[src/rtl/neuron_mac_seq.sv]
// Sequential output neuron: one shared multiplier accumulates N_IN products plus bias,
// then a single saturation and optional tanh produce a registered, handshaked result.

module neuron_tanh #(
    parameter int WIDTH = 32,
    parameter int FRAC  = 16
) (
    input  logic signed [WIDTH-1:0] x,
    output logic signed [WIDTH-1:0] y
);
    localparam int LW = WIDTH + 17;
    localparam logic [WIDTH-1:0] HALF = {{(WIDTH-1){1'b0}}, 1'b1} << (FRAC - 1);
    localparam logic [WIDTH-1:0] X_1P0 = HALF << 1;
    localparam logic [WIDTH-1:0] X_1P5 = HALF + (HALF << 1);
    localparam logic [WIDTH-1:0] X_2P0 = HALF << 2;
    localparam logic [WIDTH-1:0] X_3P0 = (HALF << 2) + (HALF << 1);

    // Breakpoint values and slopes are held in Q0.16 and rescaled to FRAC bits.
    function automatic logic [WIDTH-1:0] q16_to_q(input logic [16:0] c);
        logic [LW-1:0] t;
        t = LW'(c) << FRAC;
        return WIDTH'(t >> 16);
    endfunction

    logic [WIDTH-1:0] mag;
    logic [WIDTH-1:0] x0;
    logic [WIDTH-1:0] d;
    logic [WIDTH-1:0] ymag;
    logic [16:0]      y0;
    logic [16:0]      slope;
    logic [LW-1:0]    lin;

    // Odd-symmetric piecewise-linear chords through tanh at 0, .5, 1, 1.5, 2, 3.
    always_comb begin
        mag   = x[WIDTH-1] ? (~unsigned'(x) + 1'b1) : unsigned'(x);
        x0    = '0;
        y0    = 17'd0;
        slope = 17'd0;
        if (mag < HALF) begin
            x0 = '0;    y0 = 17'd0;     slope = 17'd60572;
        end else if (mag < X_1P0) begin
            x0 = HALF;  y0 = 17'd30286; slope = 17'd39252;
        end else if (mag < X_1P5) begin
            x0 = X_1P0; y0 = 17'd49912; slope = 17'd18816;
        end else if (mag < X_2P0) begin
            x0 = X_1P5; y0 = 17'd59320; slope = 17'd7716;
        end else if (mag < X_3P0) begin
            x0 = X_2P0; y0 = 17'd63178; slope = 17'd2034;
        end else begin
            x0 = X_3P0; y0 = 17'd65212; slope = 17'd0;
        end
        d    = mag - x0;
        lin  = LW'(d) * LW'(slope);
        ymag = q16_to_q(y0) + WIDTH'(lin >> 16);
        y    = x[WIDTH-1] ? signed'(~ymag + 1'b1) : signed'(ymag);
    end
endmodule

module neuron_mac_seq #(
    parameter int WIDTH = 32,
    parameter int FRAC  = 16,
    parameter int N_IN  = 4
) (
    input  logic                    clk,
    input  logic                    rst_n,
    input  logic                    in_valid,
    output logic                    in_ready,
    input  logic [N_IN*WIDTH-1:0]   a_flat,
    input  logic [N_IN*WIDTH-1:0]   w_flat,
    input  logic [WIDTH-1:0]        b,
    input  logic                    act_en,
    output logic                    out_valid,
    input  logic                    out_ready,
    output logic [WIDTH-1:0]        y,
    output logic                    busy
);
    localparam int PROD_W = 2 * WIDTH;
    localparam int ACC_W  = 2 * WIDTH + $clog2(N_IN + 1);
    localparam int IDX_W  = $clog2(N_IN + 1);
    localparam logic [IDX_W-1:0] IDX_LAST = IDX_W'(N_IN - 1);
    localparam logic signed [ACC_W-1:0] SAT_MAX = ACC_W'({1'b0, {(WIDTH-1){1'b1}}});
    localparam logic signed [ACC_W-1:0] SAT_MIN = -SAT_MAX - 1;

    typedef enum logic [1:0] {IDLE, MAC, ACT, OUT} state_t;

    function automatic logic signed [WIDTH-1:0] sat_word(input logic signed [ACC_W-1:0] v);
        if (v > SAT_MAX) return SAT_MAX[WIDTH-1:0];
        if (v < SAT_MIN) return SAT_MIN[WIDTH-1:0];
        return v[WIDTH-1:0];
    endfunction

    state_t                   state_q, state_d;
    logic signed [ACC_W-1:0]  acc_q, acc_d;
    logic [IDX_W-1:0]         idx_q, idx_d;
    logic [N_IN*WIDTH-1:0]    a_q, a_d;
    logic [N_IN*WIDTH-1:0]    w_q, w_d;
    logic                     act_q, act_d;
    logic [WIDTH-1:0]         y_q, y_d;
    logic                     out_valid_q, out_valid_d;

    logic signed [WIDTH-1:0]  cur_a, cur_w;
    logic signed [PROD_W-1:0] prod;
    logic signed [ACC_W-1:0]  bias_ext;
    logic signed [ACC_W-1:0]  pre;
    logic signed [WIDTH-1:0]  sat_y;
    logic signed [WIDTH-1:0]  tanh_y;

    always_ff @(posedge clk) begin
        if (!rst_n) state_q <= IDLE;
        else        state_q <= state_d;
    end

    always_ff @(posedge clk) begin
        if (!rst_n) begin
            acc_q       <= '0;
            idx_q       <= '0;
            a_q         <= '0;
            w_q         <= '0;
            act_q       <= 1'b0;
            y_q         <= '0;
            out_valid_q <= 1'b0;
        end else begin
            acc_q       <= acc_d;
            idx_q       <= idx_d;
            a_q         <= a_d;
            w_q         <= w_d;
            act_q       <= act_d;
            y_q         <= y_d;
            out_valid_q <= out_valid_d;
        end
    end

    always_comb begin
        state_d = state_q;
        case (state_q)
            IDLE: if (in_valid) state_d = MAC;
            MAC:  if (idx_q == IDX_LAST) state_d = ACT;
            ACT:  state_d = OUT;
            OUT:  if (out_ready) state_d = IDLE;
            default: state_d = IDLE;
        endcase
    end

    // Operand mux for the single shared multiplier.
    always_comb begin
        cur_a = '0;
        cur_w = '0;
        for (int i = 0; i < N_IN; i++) begin
            if (idx_q == IDX_W'(i)) begin
                cur_a = a_q[i*WIDTH +: WIDTH];
                cur_w = w_q[i*WIDTH +: WIDTH];
            end
        end
    end

    assign prod     = PROD_W'(cur_a) * PROD_W'(cur_w);
    assign bias_ext = {{(ACC_W-WIDTH){b[WIDTH-1]}}, b} <<< FRAC;
    assign pre      = acc_q >>> FRAC;
    assign sat_y    = sat_word(pre);

    neuron_tanh #(.WIDTH(WIDTH), .FRAC(FRAC)) u_tanh (
        .x (sat_y),
        .y (tanh_y)
    );

    always_comb begin
        acc_d       = acc_q;
        idx_d       = idx_q;
        a_d         = a_q;
        w_d         = w_q;
        act_d       = act_q;
        y_d         = y_q;
        out_valid_d = out_valid_q;
        case (state_q)
            IDLE: if (in_valid) begin
                a_d   = a_flat;
                w_d   = w_flat;
                act_d = act_en;
                acc_d = bias_ext;
                idx_d = '0;
            end
            MAC: begin
                acc_d = acc_q + ACC_W'(prod);
                idx_d = idx_q + 1'b1;
            end
            ACT: begin
                y_d         = act_q ? tanh_y : sat_y;
                out_valid_d = 1'b1;
            end
            OUT: if (out_ready) out_valid_d = 1'b0;
            default: ;
        endcase
    end

    always_comb begin
        in_ready = (state_q == IDLE) && rst_n;
        busy     = (state_q != IDLE);
    end

    assign out_valid = out_valid_q;
    assign y         = y_q;
endmodule

[config.mk]
export PLATFORM = ihp-sg13g2
export DESIGN_NAME = neuron_mac_seq
export DESIGN_NICKNAME = d
export VERILOG_FILES = /design/src/rtl/neuron_mac_seq.sv
export SDC_FILE = /design/constraint.sdc
export NUM_CORES = 2
export LEC_CHECK = 0
export ABC_AREA = 1
export BUFFER_PORTS_ARGS = -buffer_cell sg13g2_buf_2
export CAP_MARGIN = 5
export CORE_UTILIZATION = 40
export DETAILED_ROUTE_END_ITERATION = 8
export PLACE_DENSITY = 0.56
export SYNTH_ARGS = -nofsm -noshare
export SYNTH_HDL_FRONTEND = slang
export SYNTH_HIERARCHICAL = 1
export SYNTH_SLANG_ARGS = --single-unit
export TNS_END_PERCENT = 5
[constraint.sdc]
create_clock -name clk -period 8.2 [get_ports clk]
set_input_delay 0.41 -clock clk [delete_from_list [all_inputs] [get_ports clk]]
set_output_delay 0.41 -clock clk [all_outputs]
set_load 0.02 [all_outputs]
[ihp-sg13g2_excerpts/config.mk]
# Excerpt of ihp-sg13g2/config.mk
# A value set with ?= is a default, which the design's own settings replace.
export DONT_USE_CELLS += \
sg13g2_lgcp_1 \
sg13g2_sighold \
sg13g2_slgcp_1 \
sg13g2_dfrbp_2
export IO_PLACER_V ?= Metal2
export IO_PLACER_H ?= Metal3
export MIN_ROUTING_LAYER    ?= Metal2
export MAX_ROUTING_LAYER    ?= Metal5
[ihp-sg13g2_excerpts/tech.lef]
# Excerpt of ihp-sg13g2/lef/sg13g2_tech.lef
LAYER Metal2
  TYPE ROUTING ;
  DIRECTION VERTICAL ;
  PITCH 0.48 ;
  WIDTH 0.20 ;
END Metal2
LAYER Metal3
  TYPE ROUTING ;
  DIRECTION HORIZONTAL ;
  PITCH 0.42 ;
  WIDTH 0.20 ;
END Metal3
LAYER Metal4
  TYPE ROUTING ;
  DIRECTION VERTICAL ;
  PITCH 0.48 ;
  WIDTH 0.20 ;
END Metal4
LAYER Metal5
  TYPE ROUTING ;
  DIRECTION HORIZONTAL ;
  PITCH 0.42 ;
  WIDTH 0.20 ;
END Metal5
# Excerpt of ihp-sg13g2/lef/sg13g2_stdcell.lef
SITE CoreSite
  CLASS CORE ;
  SIZE 0.48 BY 3.78 ;
END CoreSite
[ihp-sg13g2_excerpts/setRC.tcl]
# Excerpt of ihp-sg13g2/setRC.tcl
# Resistance in kohm and capacitance in pF, per um of wire. Final timing uses extracted values instead.
set_layer_rc -layer Metal2 -resistance 2.53519E-03 -capacitance 1.69121E-04
set_layer_rc -layer Metal3 -resistance 1.54329E-03 -capacitance 1.82832E-04
set_layer_rc -layer Metal4 -resistance 6.31424E-04 -capacitance 1.66454E-04
set_layer_rc -layer Metal5 -resistance 6.84051E-04 -capacitance 8.57431E-05
set_wire_rc -signal -resistance 2.07259E-03 -capacitance 1.73072E-04
set_wire_rc -clock -resistance 2.48603E-03 -capacitance 1.44812E-04
[ihp-sg13g2_excerpts/cells.lib]
/* Excerpt of the cell library that the flow read, with its values unchanged. It holds, for a
   selection of cell families, the type with the most total area after synthesis. Some cells of the
   worst setup path after synthesis are included. Some of that path's arcs have their delay table,
   with only the index points near the path's slews and loads. Of an arc's conditions, only those
   that set its delay on the path are kept. The other tables are samples, cut to their first index
   points. Everything else is left out. */
/* ihp-sg13g2/lib/sg13g2_stdcell_typ_1p20V_25C.lib */
library (sg13g2_stdcell_typ_1p20V_25C) {
  delay_model : table_lookup;
  capacitive_load_unit (1,pf);
  leakage_power_unit : "1pW";
  time_unit : "1ns";
  voltage_unit : "1V";
  nom_temperature : 25;
  nom_voltage : 1.2;
  operating_conditions (sg13g2_stdcell_typ_1p20V_25C) {
    process : 1;
    temperature : 25;
    voltage : 1.2;
  }
  power_lut_template (POWER_7x7ds1) {
    variable_1 : input_transition_time;
    variable_2 : total_output_net_capacitance;
  }
  lu_table_template (TIMING_DELAY_7x7ds1) {
    variable_1 : input_net_transition;
    variable_2 : total_output_net_capacitance;
  }
  power_lut_template (passive_POWER_7x1ds1) {
    variable_1 : input_transition_time;
  }
  cell (sg13g2_a21oi_1) {
    area : 9.072;
    pin (Y) {
      direction : "output";
      function : "!((A1*A2)+B1)";
      timing () {
        related_pin : "B1";
        timing_sense : negative_unate;
        timing_type : combinational;
        when : "(A1 * !A2)";
        cell_rise (TIMING_DELAY_7x7ds1) {
          index_1 ("0.0186, 0.0966");
          index_2 ("0.001, 0.0234, 0.039");
          values ( \
            "0.0442518, 0.177882, 0.26846", \
            "0.0714742, 0.213119, 0.303945" \
          );
        }
      }
    }
    pin (A1) {
      direction : "input";
      capacitance : 0.00301392;
    }
    pin (A2) {
      direction : "input";
      capacitance : 0.00304949;
    }
    pin (B1) {
      direction : "input";
      capacitance : 0.00287829;
    }
  }
  cell (sg13g2_dfrbpq_1) {
    area : 48.9888;
    cell_leakage_power : 510.516;
    pin (Q) {
      direction : "output";
      function : "IQ";
      timing () {
        related_pin : "CLK";
        timing_sense : non_unate;
        timing_type : rising_edge;
        cell_fall (TIMING_DELAY_7x7ds1) {
          index_1 ("0.0186, 0.0966");
          index_2 ("0.001, 0.0234");
          values ( \
            "0.154285, 0.209118", \
            "0.191894, 0.246853" \
          );
        }
      }
    }
    pin (CLK) {
      direction : "input";
      capacitance : 0.00276968;
      internal_power () {
        rise_power (passive_POWER_7x1ds1) {
          index_1 ("0.0186, 0.0966");
          values ( \
            "0.0110468, 0.0106605" \
          );
        }
      }
    }
    pin (D) {
      direction : "input";
      capacitance : 0.00141962;
    }
    pin (RESET_B) {
      direction : "input";
      capacitance : 0.00508666;
    }
    ff (IQ,IQN) {
      clear : "RESET_B'";
      clocked_on : "CLK";
      next_state : "D";
    }
  }
  cell (sg13g2_nand2_1) {
    area : 7.2576;
    cell_leakage_power : 81.2456;
    pin (Y) {
      direction : "output";
      function : "!(A*B)";
    }
    pin (A) {
      direction : "input";
      capacitance : 0.00288593;
    }
    pin (B) {
      direction : "input";
      capacitance : 0.00297812;
    }
  }
  cell (sg13g2_nand3_1) {
    area : 9.072;
    pin (Y) {
      direction : "output";
      function : "!(A*B*C)";
      timing () {
        related_pin : "A";
        timing_sense : negative_unate;
        timing_type : combinational;
        cell_fall (TIMING_DELAY_7x7ds1) {
          index_1 ("0.0186, 0.0966, 0.174");
          index_2 ("0.001, 0.0234, 0.039");
          values ( \
            "0.0439296, 0.180243, 0.273306", \
            "0.0694206, 0.217081, 0.310674", \
            "0.0856332, 0.252329, 0.347774" \
          );
        }
      }
    }
    pin (A) {
      direction : "input";
      capacitance : 0.00287977;
    }
    pin (B) {
      direction : "input";
      capacitance : 0.00300949;
    }
    pin (C) {
      direction : "input";
      capacitance : 0.00297917;
    }
  }
  cell (sg13g2_nor2_1) {
    area : 7.2576;
    cell_leakage_power : 82.9235;
    pin (Y) {
      direction : "output";
      function : "!(A+B)";
    }
    pin (A) {
      direction : "input";
      capacitance : 0.00304068;
    }
    pin (B) {
      direction : "input";
      capacitance : 0.00291906;
    }
  }
  cell (sg13g2_nor2b_2) {
    area : 12.7008;
    pin (Y) {
      direction : "output";
      function : "!(A+!B_N)";
      timing () {
        related_pin : "A";
        timing_sense : negative_unate;
        timing_type : combinational;
        cell_rise (TIMING_DELAY_7x7ds1) {
          index_1 ("0.0186, 0.0966");
          index_2 ("0.001, 0.0468, 0.078");
          values ( \
            "0.0307219, 0.166918, 0.257092", \
            "0.0513053, 0.202243, 0.292557" \
          );
        }
      }
    }
    pin (A) {
      direction : "input";
      capacitance : 0.00567165;
    }
    pin (B_N) {
      direction : "input";
      capacitance : 0.00268047;
    }
  }
  cell (sg13g2_o21ai_1) {
    area : 9.072;
    pin (Y) {
      direction : "output";
      function : "!((A1+A2)*B1)";
      timing () {
        related_pin : "B1";
        timing_sense : negative_unate;
        timing_type : combinational;
        when : "(!A1 * A2)";
        cell_rise (TIMING_DELAY_7x7ds1) {
          index_1 ("0.0186, 0.0966, 0.174");
          index_2 ("0.001, 0.0234");
          values ( \
            "0.0262113, 0.103863", \
            "0.049992, 0.147256", \
            "0.0625123, 0.18345" \
          );
        }
      }
    }
    pin (A1) {
      direction : "input";
      capacitance : 0.00337155;
    }
    pin (A2) {
      direction : "input";
      capacitance : 0.0033406;
    }
    pin (B1) {
      direction : "input";
      capacitance : 0.00320963;
    }
  }
  cell (sg13g2_xor2_1) {
    area : 14.5152;
    cell_leakage_power : 184.817;
    pin (X) {
      direction : "output";
      function : "(A^B)";
      internal_power () {
        related_pin : "B";
        rise_power (POWER_7x7ds1) {
          index_1 ("0.0186, 0.0966");
          index_2 ("0.001, 0.0234, 0.039");
          values ( \
            "0.00742155, 0.00698425, 0.00675817", \
            "0.00669373, 0.00663575, 0.00648968" \
          );
        }
      }
    }
    pin (A) {
      direction : "input";
      capacitance : 0.00574527;
    }
    pin (B) {
      direction : "input";
      capacitance : 0.00513561;
    }
  }
}
Use of the excerpt's cells after synthesis --
Cells by type:
- xor2_1 | count 1844, total area 26766.0 um^2
- dfrbpq_1 | count 362, total area 17733.9 um^2
- nand2_1 | count 1808, total area 13121.7 um^2
- nor2_1 | count 1397, total area 10138.9 um^2
- a21oi_1 | count 893, total area 8101.3 um^2
- o21ai_1 | count 677, total area 6141.7 um^2
- nand3_1 | count 456, total area 4136.8 um^2
- nor2b_2 | count 4, total area 50.8 um^2
- other types (32) | count 4881, total area 49725.2 um^2
- all cells | count 12322, total area 135916.4 um^2

Slew, load and delay along the worst setup path after synthesis --
Ideal clock, no wire load.
Start of the path: kind reg-to-reg, clock arrival at the launching flip-flop 0.0000 ns
Arcs:
- dfrbpq_1 | arc CLK->Q, transitions rise->fall, input slew 0.0000 ns, load 0.0022 pF, arc delay 0.1483 ns
- buf_1 | arc A->X, transitions fall->fall, input slew 0.0180 ns, load 0.0144 pF, arc delay 0.0856 ns
- inv_1 | arc A->Y, transitions fall->rise, input slew 0.0536 ns, load 0.0060 pF, arc delay 0.0460 ns
- nand4_1 | arc D->Y, transitions rise->fall, input slew 0.0393 ns, load 0.0030 pF, arc delay 0.1060 ns
- nor3_1 | arc B->Y, transitions fall->rise, input slew 0.0748 ns, load 0.0029 pF, arc delay 0.1067 ns
- nand3_1 | arc A->Y, transitions rise->fall, input slew 0.0844 ns, load 0.0028 pF, arc delay 0.0774 ns
- nand2_1 | arc A->Y, transitions fall->rise, input slew 0.0602 ns, load 0.0023 pF, arc delay 0.0383 ns
- buf_1 | arc A->X, transitions rise->rise, input slew 0.0285 ns, load 0.0326 pF, arc delay 0.1454 ns
- inv_1 | arc A->Y, transitions rise->fall, input slew 0.1408 ns, load 0.0101 pF, arc delay 0.0829 ns
- buf_1 | arc A->X, transitions fall->fall, input slew 0.0593 ns, load 0.0281 pF, arc delay 0.1362 ns
- a21oi_1 | arc B1->Y, transitions fall->rise, input slew 0.0940 ns, load 0.0059 pF, arc delay 0.1015 ns
- inv_1 | arc A->Y, transitions rise->fall, input slew 0.0864 ns, load 0.0028 pF, arc delay 0.0432 ns
- (+51 left out)
- nand3_1 | arc A->Y, transitions rise->fall, input slew 0.0461 ns, load 0.0077 pF, arc delay 0.0951 ns
- nand2_2 | arc A->Y, transitions fall->rise, input slew 0.0910 ns, load 0.0109 pF, arc delay 0.0568 ns
- nand2_2 | arc A->Y, transitions rise->fall, input slew 0.0457 ns, load 0.0106 pF, arc delay 0.0576 ns
- nor2b_2 | arc A->Y, transitions fall->rise, input slew 0.0480 ns, load 0.0110 pF, arc delay 0.0694 ns
- nand3_1 | arc A->Y, transitions rise->fall, input slew 0.0676 ns, load 0.0077 pF, arc delay 0.1031 ns
- nand2_2 | arc A->Y, transitions fall->rise, input slew 0.0940 ns, load 0.0080 pF, arc delay 0.0521 ns
- nand2_1 | arc A->Y, transitions rise->fall, input slew 0.0411 ns, load 0.0363 pF, arc delay 0.1891 ns
- buf_1 | arc A->X, transitions fall->fall, input slew 0.2112 ns, load 0.0028 pF, arc delay 0.1168 ns
- inv_1 | arc A->Y, transitions fall->rise, input slew 0.0268 ns, load 0.0031 pF, arc delay 0.0288 ns
- a21oi_1 | arc A2->Y, transitions rise->fall, input slew 0.0226 ns, load 0.0031 pF, arc delay 0.0542 ns
- o21ai_1 | arc B1->Y, transitions fall->rise, input slew 0.0582 ns, load 0.0030 pF, arc delay 0.0460 ns
- a21oi_1 | arc A1->Y, transitions rise->fall, input slew 0.0775 ns, load 0.0014 pF, arc delay 0.0635 ns
At the end point: arrival 7.0184 ns, required time 8.0740 ns, path slack 1.0556 ns

==> impl_metrics.sql <==
INSERT INTO impl_metrics (metric_group, metric, value, unit) VALUES
('run_status', 'run_status', 'complete, but fails checks', ''),
('run_status', 'failed_checks', 'fanout limit', ''),
('power_and_ir_drop', 'totalPowerFinal', '17.31', 'mW'),
('global_routing', 'grt_first_pass_wirelength', '526400', 'um'),
('placement', 'placement.setup.worst_slack', '-0.2687', 'ns'),
('setup_path', 'critPathLaunch', 'acc_q[55]', ''),
('cts', 'cts.clk_slew.worst_paths', '0.03', 'ns'),
('synth', 'synth.lib_cells_used.distinct', '40', ''),
('power_and_ir_drop', 'static-leakage-power', '12330', 'nW'),
('sta', 'tightest_slew', '0.9155', 'ns'),
('sta', 'final.setup_skew', '0.07291', 'ns'),
('sta', 'setup_viol_count_final', '0', ''),
('drt', 'routed-via-count', '78376', ''),
('setup_path', 'worst_r2r_startpoint', 'acc_q[55]', ''),
('global_routing', 'top_usage_layer', 'Metal2', ''),
('drt', 'routed_wire_length_per_instance', '26.14', 'um'),
('cts', 'tritoncts', 'done', ''),
('setup_path', 'critPathMaxStageDelay', '0.22', 'ns'),
('placement', 'numPortBuffers', '327', ''),
('finish', 'area_growth', '8.425', '%'),
('cts', 'cts-root-to-sink-buffers', '3', ''),
('sta', 'rsz0062_at_grt', 'yes', ''),
('synth', 'syn-instance-count', '12322', ''),
('sta', 'timing.slew.headroom', '63.49', '%'),
('floorplan', 'tap_cells', '0', ''),
('global_routing', 'global_route.overflow_total', '0', ''),
('synth', 'synth.ff_latch_count', '362', ''),
('finish', 'layout.cells.most_common', 'sg13g2_xor2_1', ''),
('sta', 'pins_over_their_fanout_limit', '1', ''),
('global_routing', 'global_route.usage.metal4', '0.5893', '%'),
('cts', 'numCtsBuffers', '56', ''),
('power_and_ir_drop', 'ir_drop', '10410', 'uV'),
('min_path', 'min-delay-path-class', 'input pin to flip-flop', ''),
('sta', 'fmaxAchievable', '126.2', 'MHz'),
('synth', 'yosys_warnings', '4', ''),
('drt', 'final_antenna_net_count', '0', ''),
('drt', 'first_iter_violations', '4239', ''),
('setup_path', 'crit_type', 'flip-flop to flip-flop', ''),
('setup_path', 'critPathRequiredTime', '8.40', 'ns'),
('floorplan', 'floorplan.die.width', '617.9', 'um'),
('synth', 'synth.yosys.seq_area_share', '13.05', '%'),
('drt', 'route.layer.metal2.wl', '177700', 'um'),
('floorplan', 'core_area', '0.3367', 'mm^2'),
('synth', 'postSynth.topFlopCell', 'sg13g2_dfrbpq_1', ''),
('drt', 'drcViolationCount', '0', ''),
('setup_path', 'cp.arrival', '8.13', 'ns'),
('synth', 'yosysTopAreaCell', 'sg13g2_xor2_1', ''),
('placement', 'gpl.final_weighted_congestion', '0.5328', ''),
('sta', 'period_share', '96.66', '%'),
('global_routing', 'grt_util_metal2', '26.33', '%'),
('floorplan', 'rows', '153', ''),
('sta', 'period_needed', '7.926', 'ns'),
('synth', 'synthesis.area', '0.1359', 'mm^2'),
('setup_path', 'worst_setup_path_end_kind', 'flip-flop', ''),
('finish', 'fillCellCount', '22018', ''),
('synth', 'syn_avg_cell_area', '11.03', 'um^2'),
('sta', 'finalMaxSlewViolations', '0', ''),
('drt', 'drt_pass1_iterations', '5', ''),
('setup_path', 'critPathLaunchType', 'flip-flop', ''),
('setup_path', 'timing.critical_path.slowest_stage_cell', 'sg13g2_nand4_1', ''),
('finish', 'finish.net_count', '13846', ''),
('drt', 'via_per_inst', '5.780', ''),
('finish', 'mostFrequentLayoutCells', 'sg13g2_xor2_1 (1,844), sg13g2_nand2_1 (1,730), sg13g2_nor2_1 (1,363)', ''),
('floorplan', 'effective_utilization_at_floorplan', '40.36', '%'),
('cts', 'h-tree-depth', '3', ''),
('floorplan', 'design.die.area', '0.3818', 'mm^2'),
('global_routing', 'grtUsagemetal3', '19.68', '%'),
('finish', 'drive_above_1_share', '8.416', '%'),
('power_and_ir_drop', 'power_density', '117.5', 'mW/mm^2'),
('run', 'cap_violations', '0', ''),
('min_path', 'worstHoldStart', 'a_flat[89]', '');
## path summary, 6_finish.rpt
check                   to  depth (start not counted)  slack, ns
setup reg to reg     y[22]                         76       0.27
setup / recovery     y[22]                         76       0.27
hold / removal     a_q[89]                          3       0.25
hold reg to reg   acc_q[0]                          2       0.29
## kinds of logic after synthesis
kind of cell           after synthesis  synth area share (%)
AO/OA/AOI/OAI                     2283                 17.06
XOR/XNOR                          2619                 27.97
buffers and inverters             1772                 10.08
flip-flops                         362                 13.05
multiplexers                         2               0.02670
other                                1              0.005340
AND/OR/NAND/NOR                   5283                 31.81
## power by group
part	switching (mW)	total [mW]	internal (mW)
combinational	7.86	12.9	5.01
clock	0.610	1.65	1.03
sequential	0.129	2.79	2.66
total	8.60	17.3	8.70
## critical path, delay by kind of cell, from the launching register on
| family | cells | cell delay [ns] |
|---|---|---|
| AOI/OAI and AO/OA | 4 | 0.31 |
| xor gates and xnor gates | 7 | 0.78 |
| buffers and inverters | 17 | 1.55 |
| DFF | 1 | 0.19 |
| and+or+nand+nor | 48 | 4.86 |
## through the flow
stage	cell area, um^2	hold WS (ns)	std cells	util, %
4_1_cts	143200	0.06478	13277	42.52
5_1_grt	147400	-0.0008372	13557	43.76
2_1_floorplan	138500	0.2661	12683	-
6_report	147400	0.2500	13560	43.77
3_5_place_dp	140500	0.2816	13211	41.72
3_3_place_gp	140500	0.2793	13211	41.72
## flip-flops by register name (all words and copies together) (netlist names)
register and cells:
a_q 128, acc_q 67, act_q 1, state_q 2, w_q 128, idx_q 3
out_valid 1, y 32
## Yosys cell counts (257+ instances only)
cell type / count
sg13g2_a21o_1: 563
sg13g2_a21oi_1: 893
sg13g2_and2_1: 524
sg13g2_buf_1: 426
sg13g2_dfrbpq_1: 362
sg13g2_inv_1: 1033
sg13g2_nand2_1: 1808
sg13g2_nand2_2: 276
sg13g2_nand2b_1: 257
sg13g2_nand3_1: 456
sg13g2_nor2_1: 1397
sg13g2_nor2b_1: 284
sg13g2_o21ai_1: 677
sg13g2_xnor2_1: 775
sg13g2_xor2_1: 1844
## area by class of cell
class	count	area, um^2	area share [%]
antenna	3	16.33	0.01108
clock buffer	58	2631	1.785
clock inverter	4	30.84	0.02093
inverter	1065	5928	4.022
multi-input combinational	10187	105100	71.30
sequential	362	17740	12.04
tie	362	2627	1.783
timing repair buffer	1519	13310	9.034
## routing by layer
metal   share of wire [%]  up-vias
Metal2                 50    35459
Metal5               0.41        -
Metal1                  -    40970
Metal4                4.2       81
Metal3                 45     1866
## timing repair
action,in CTS,in global routing
hold buffers,0,135
gates resized for setup,3,208
gates cloned,0,0
setup endpoints to repair,18,40
setup buffers,4,145
endpoints found under the hold margin,0,135
pin swaps,3,167
(Power assumes the default switching activity.)
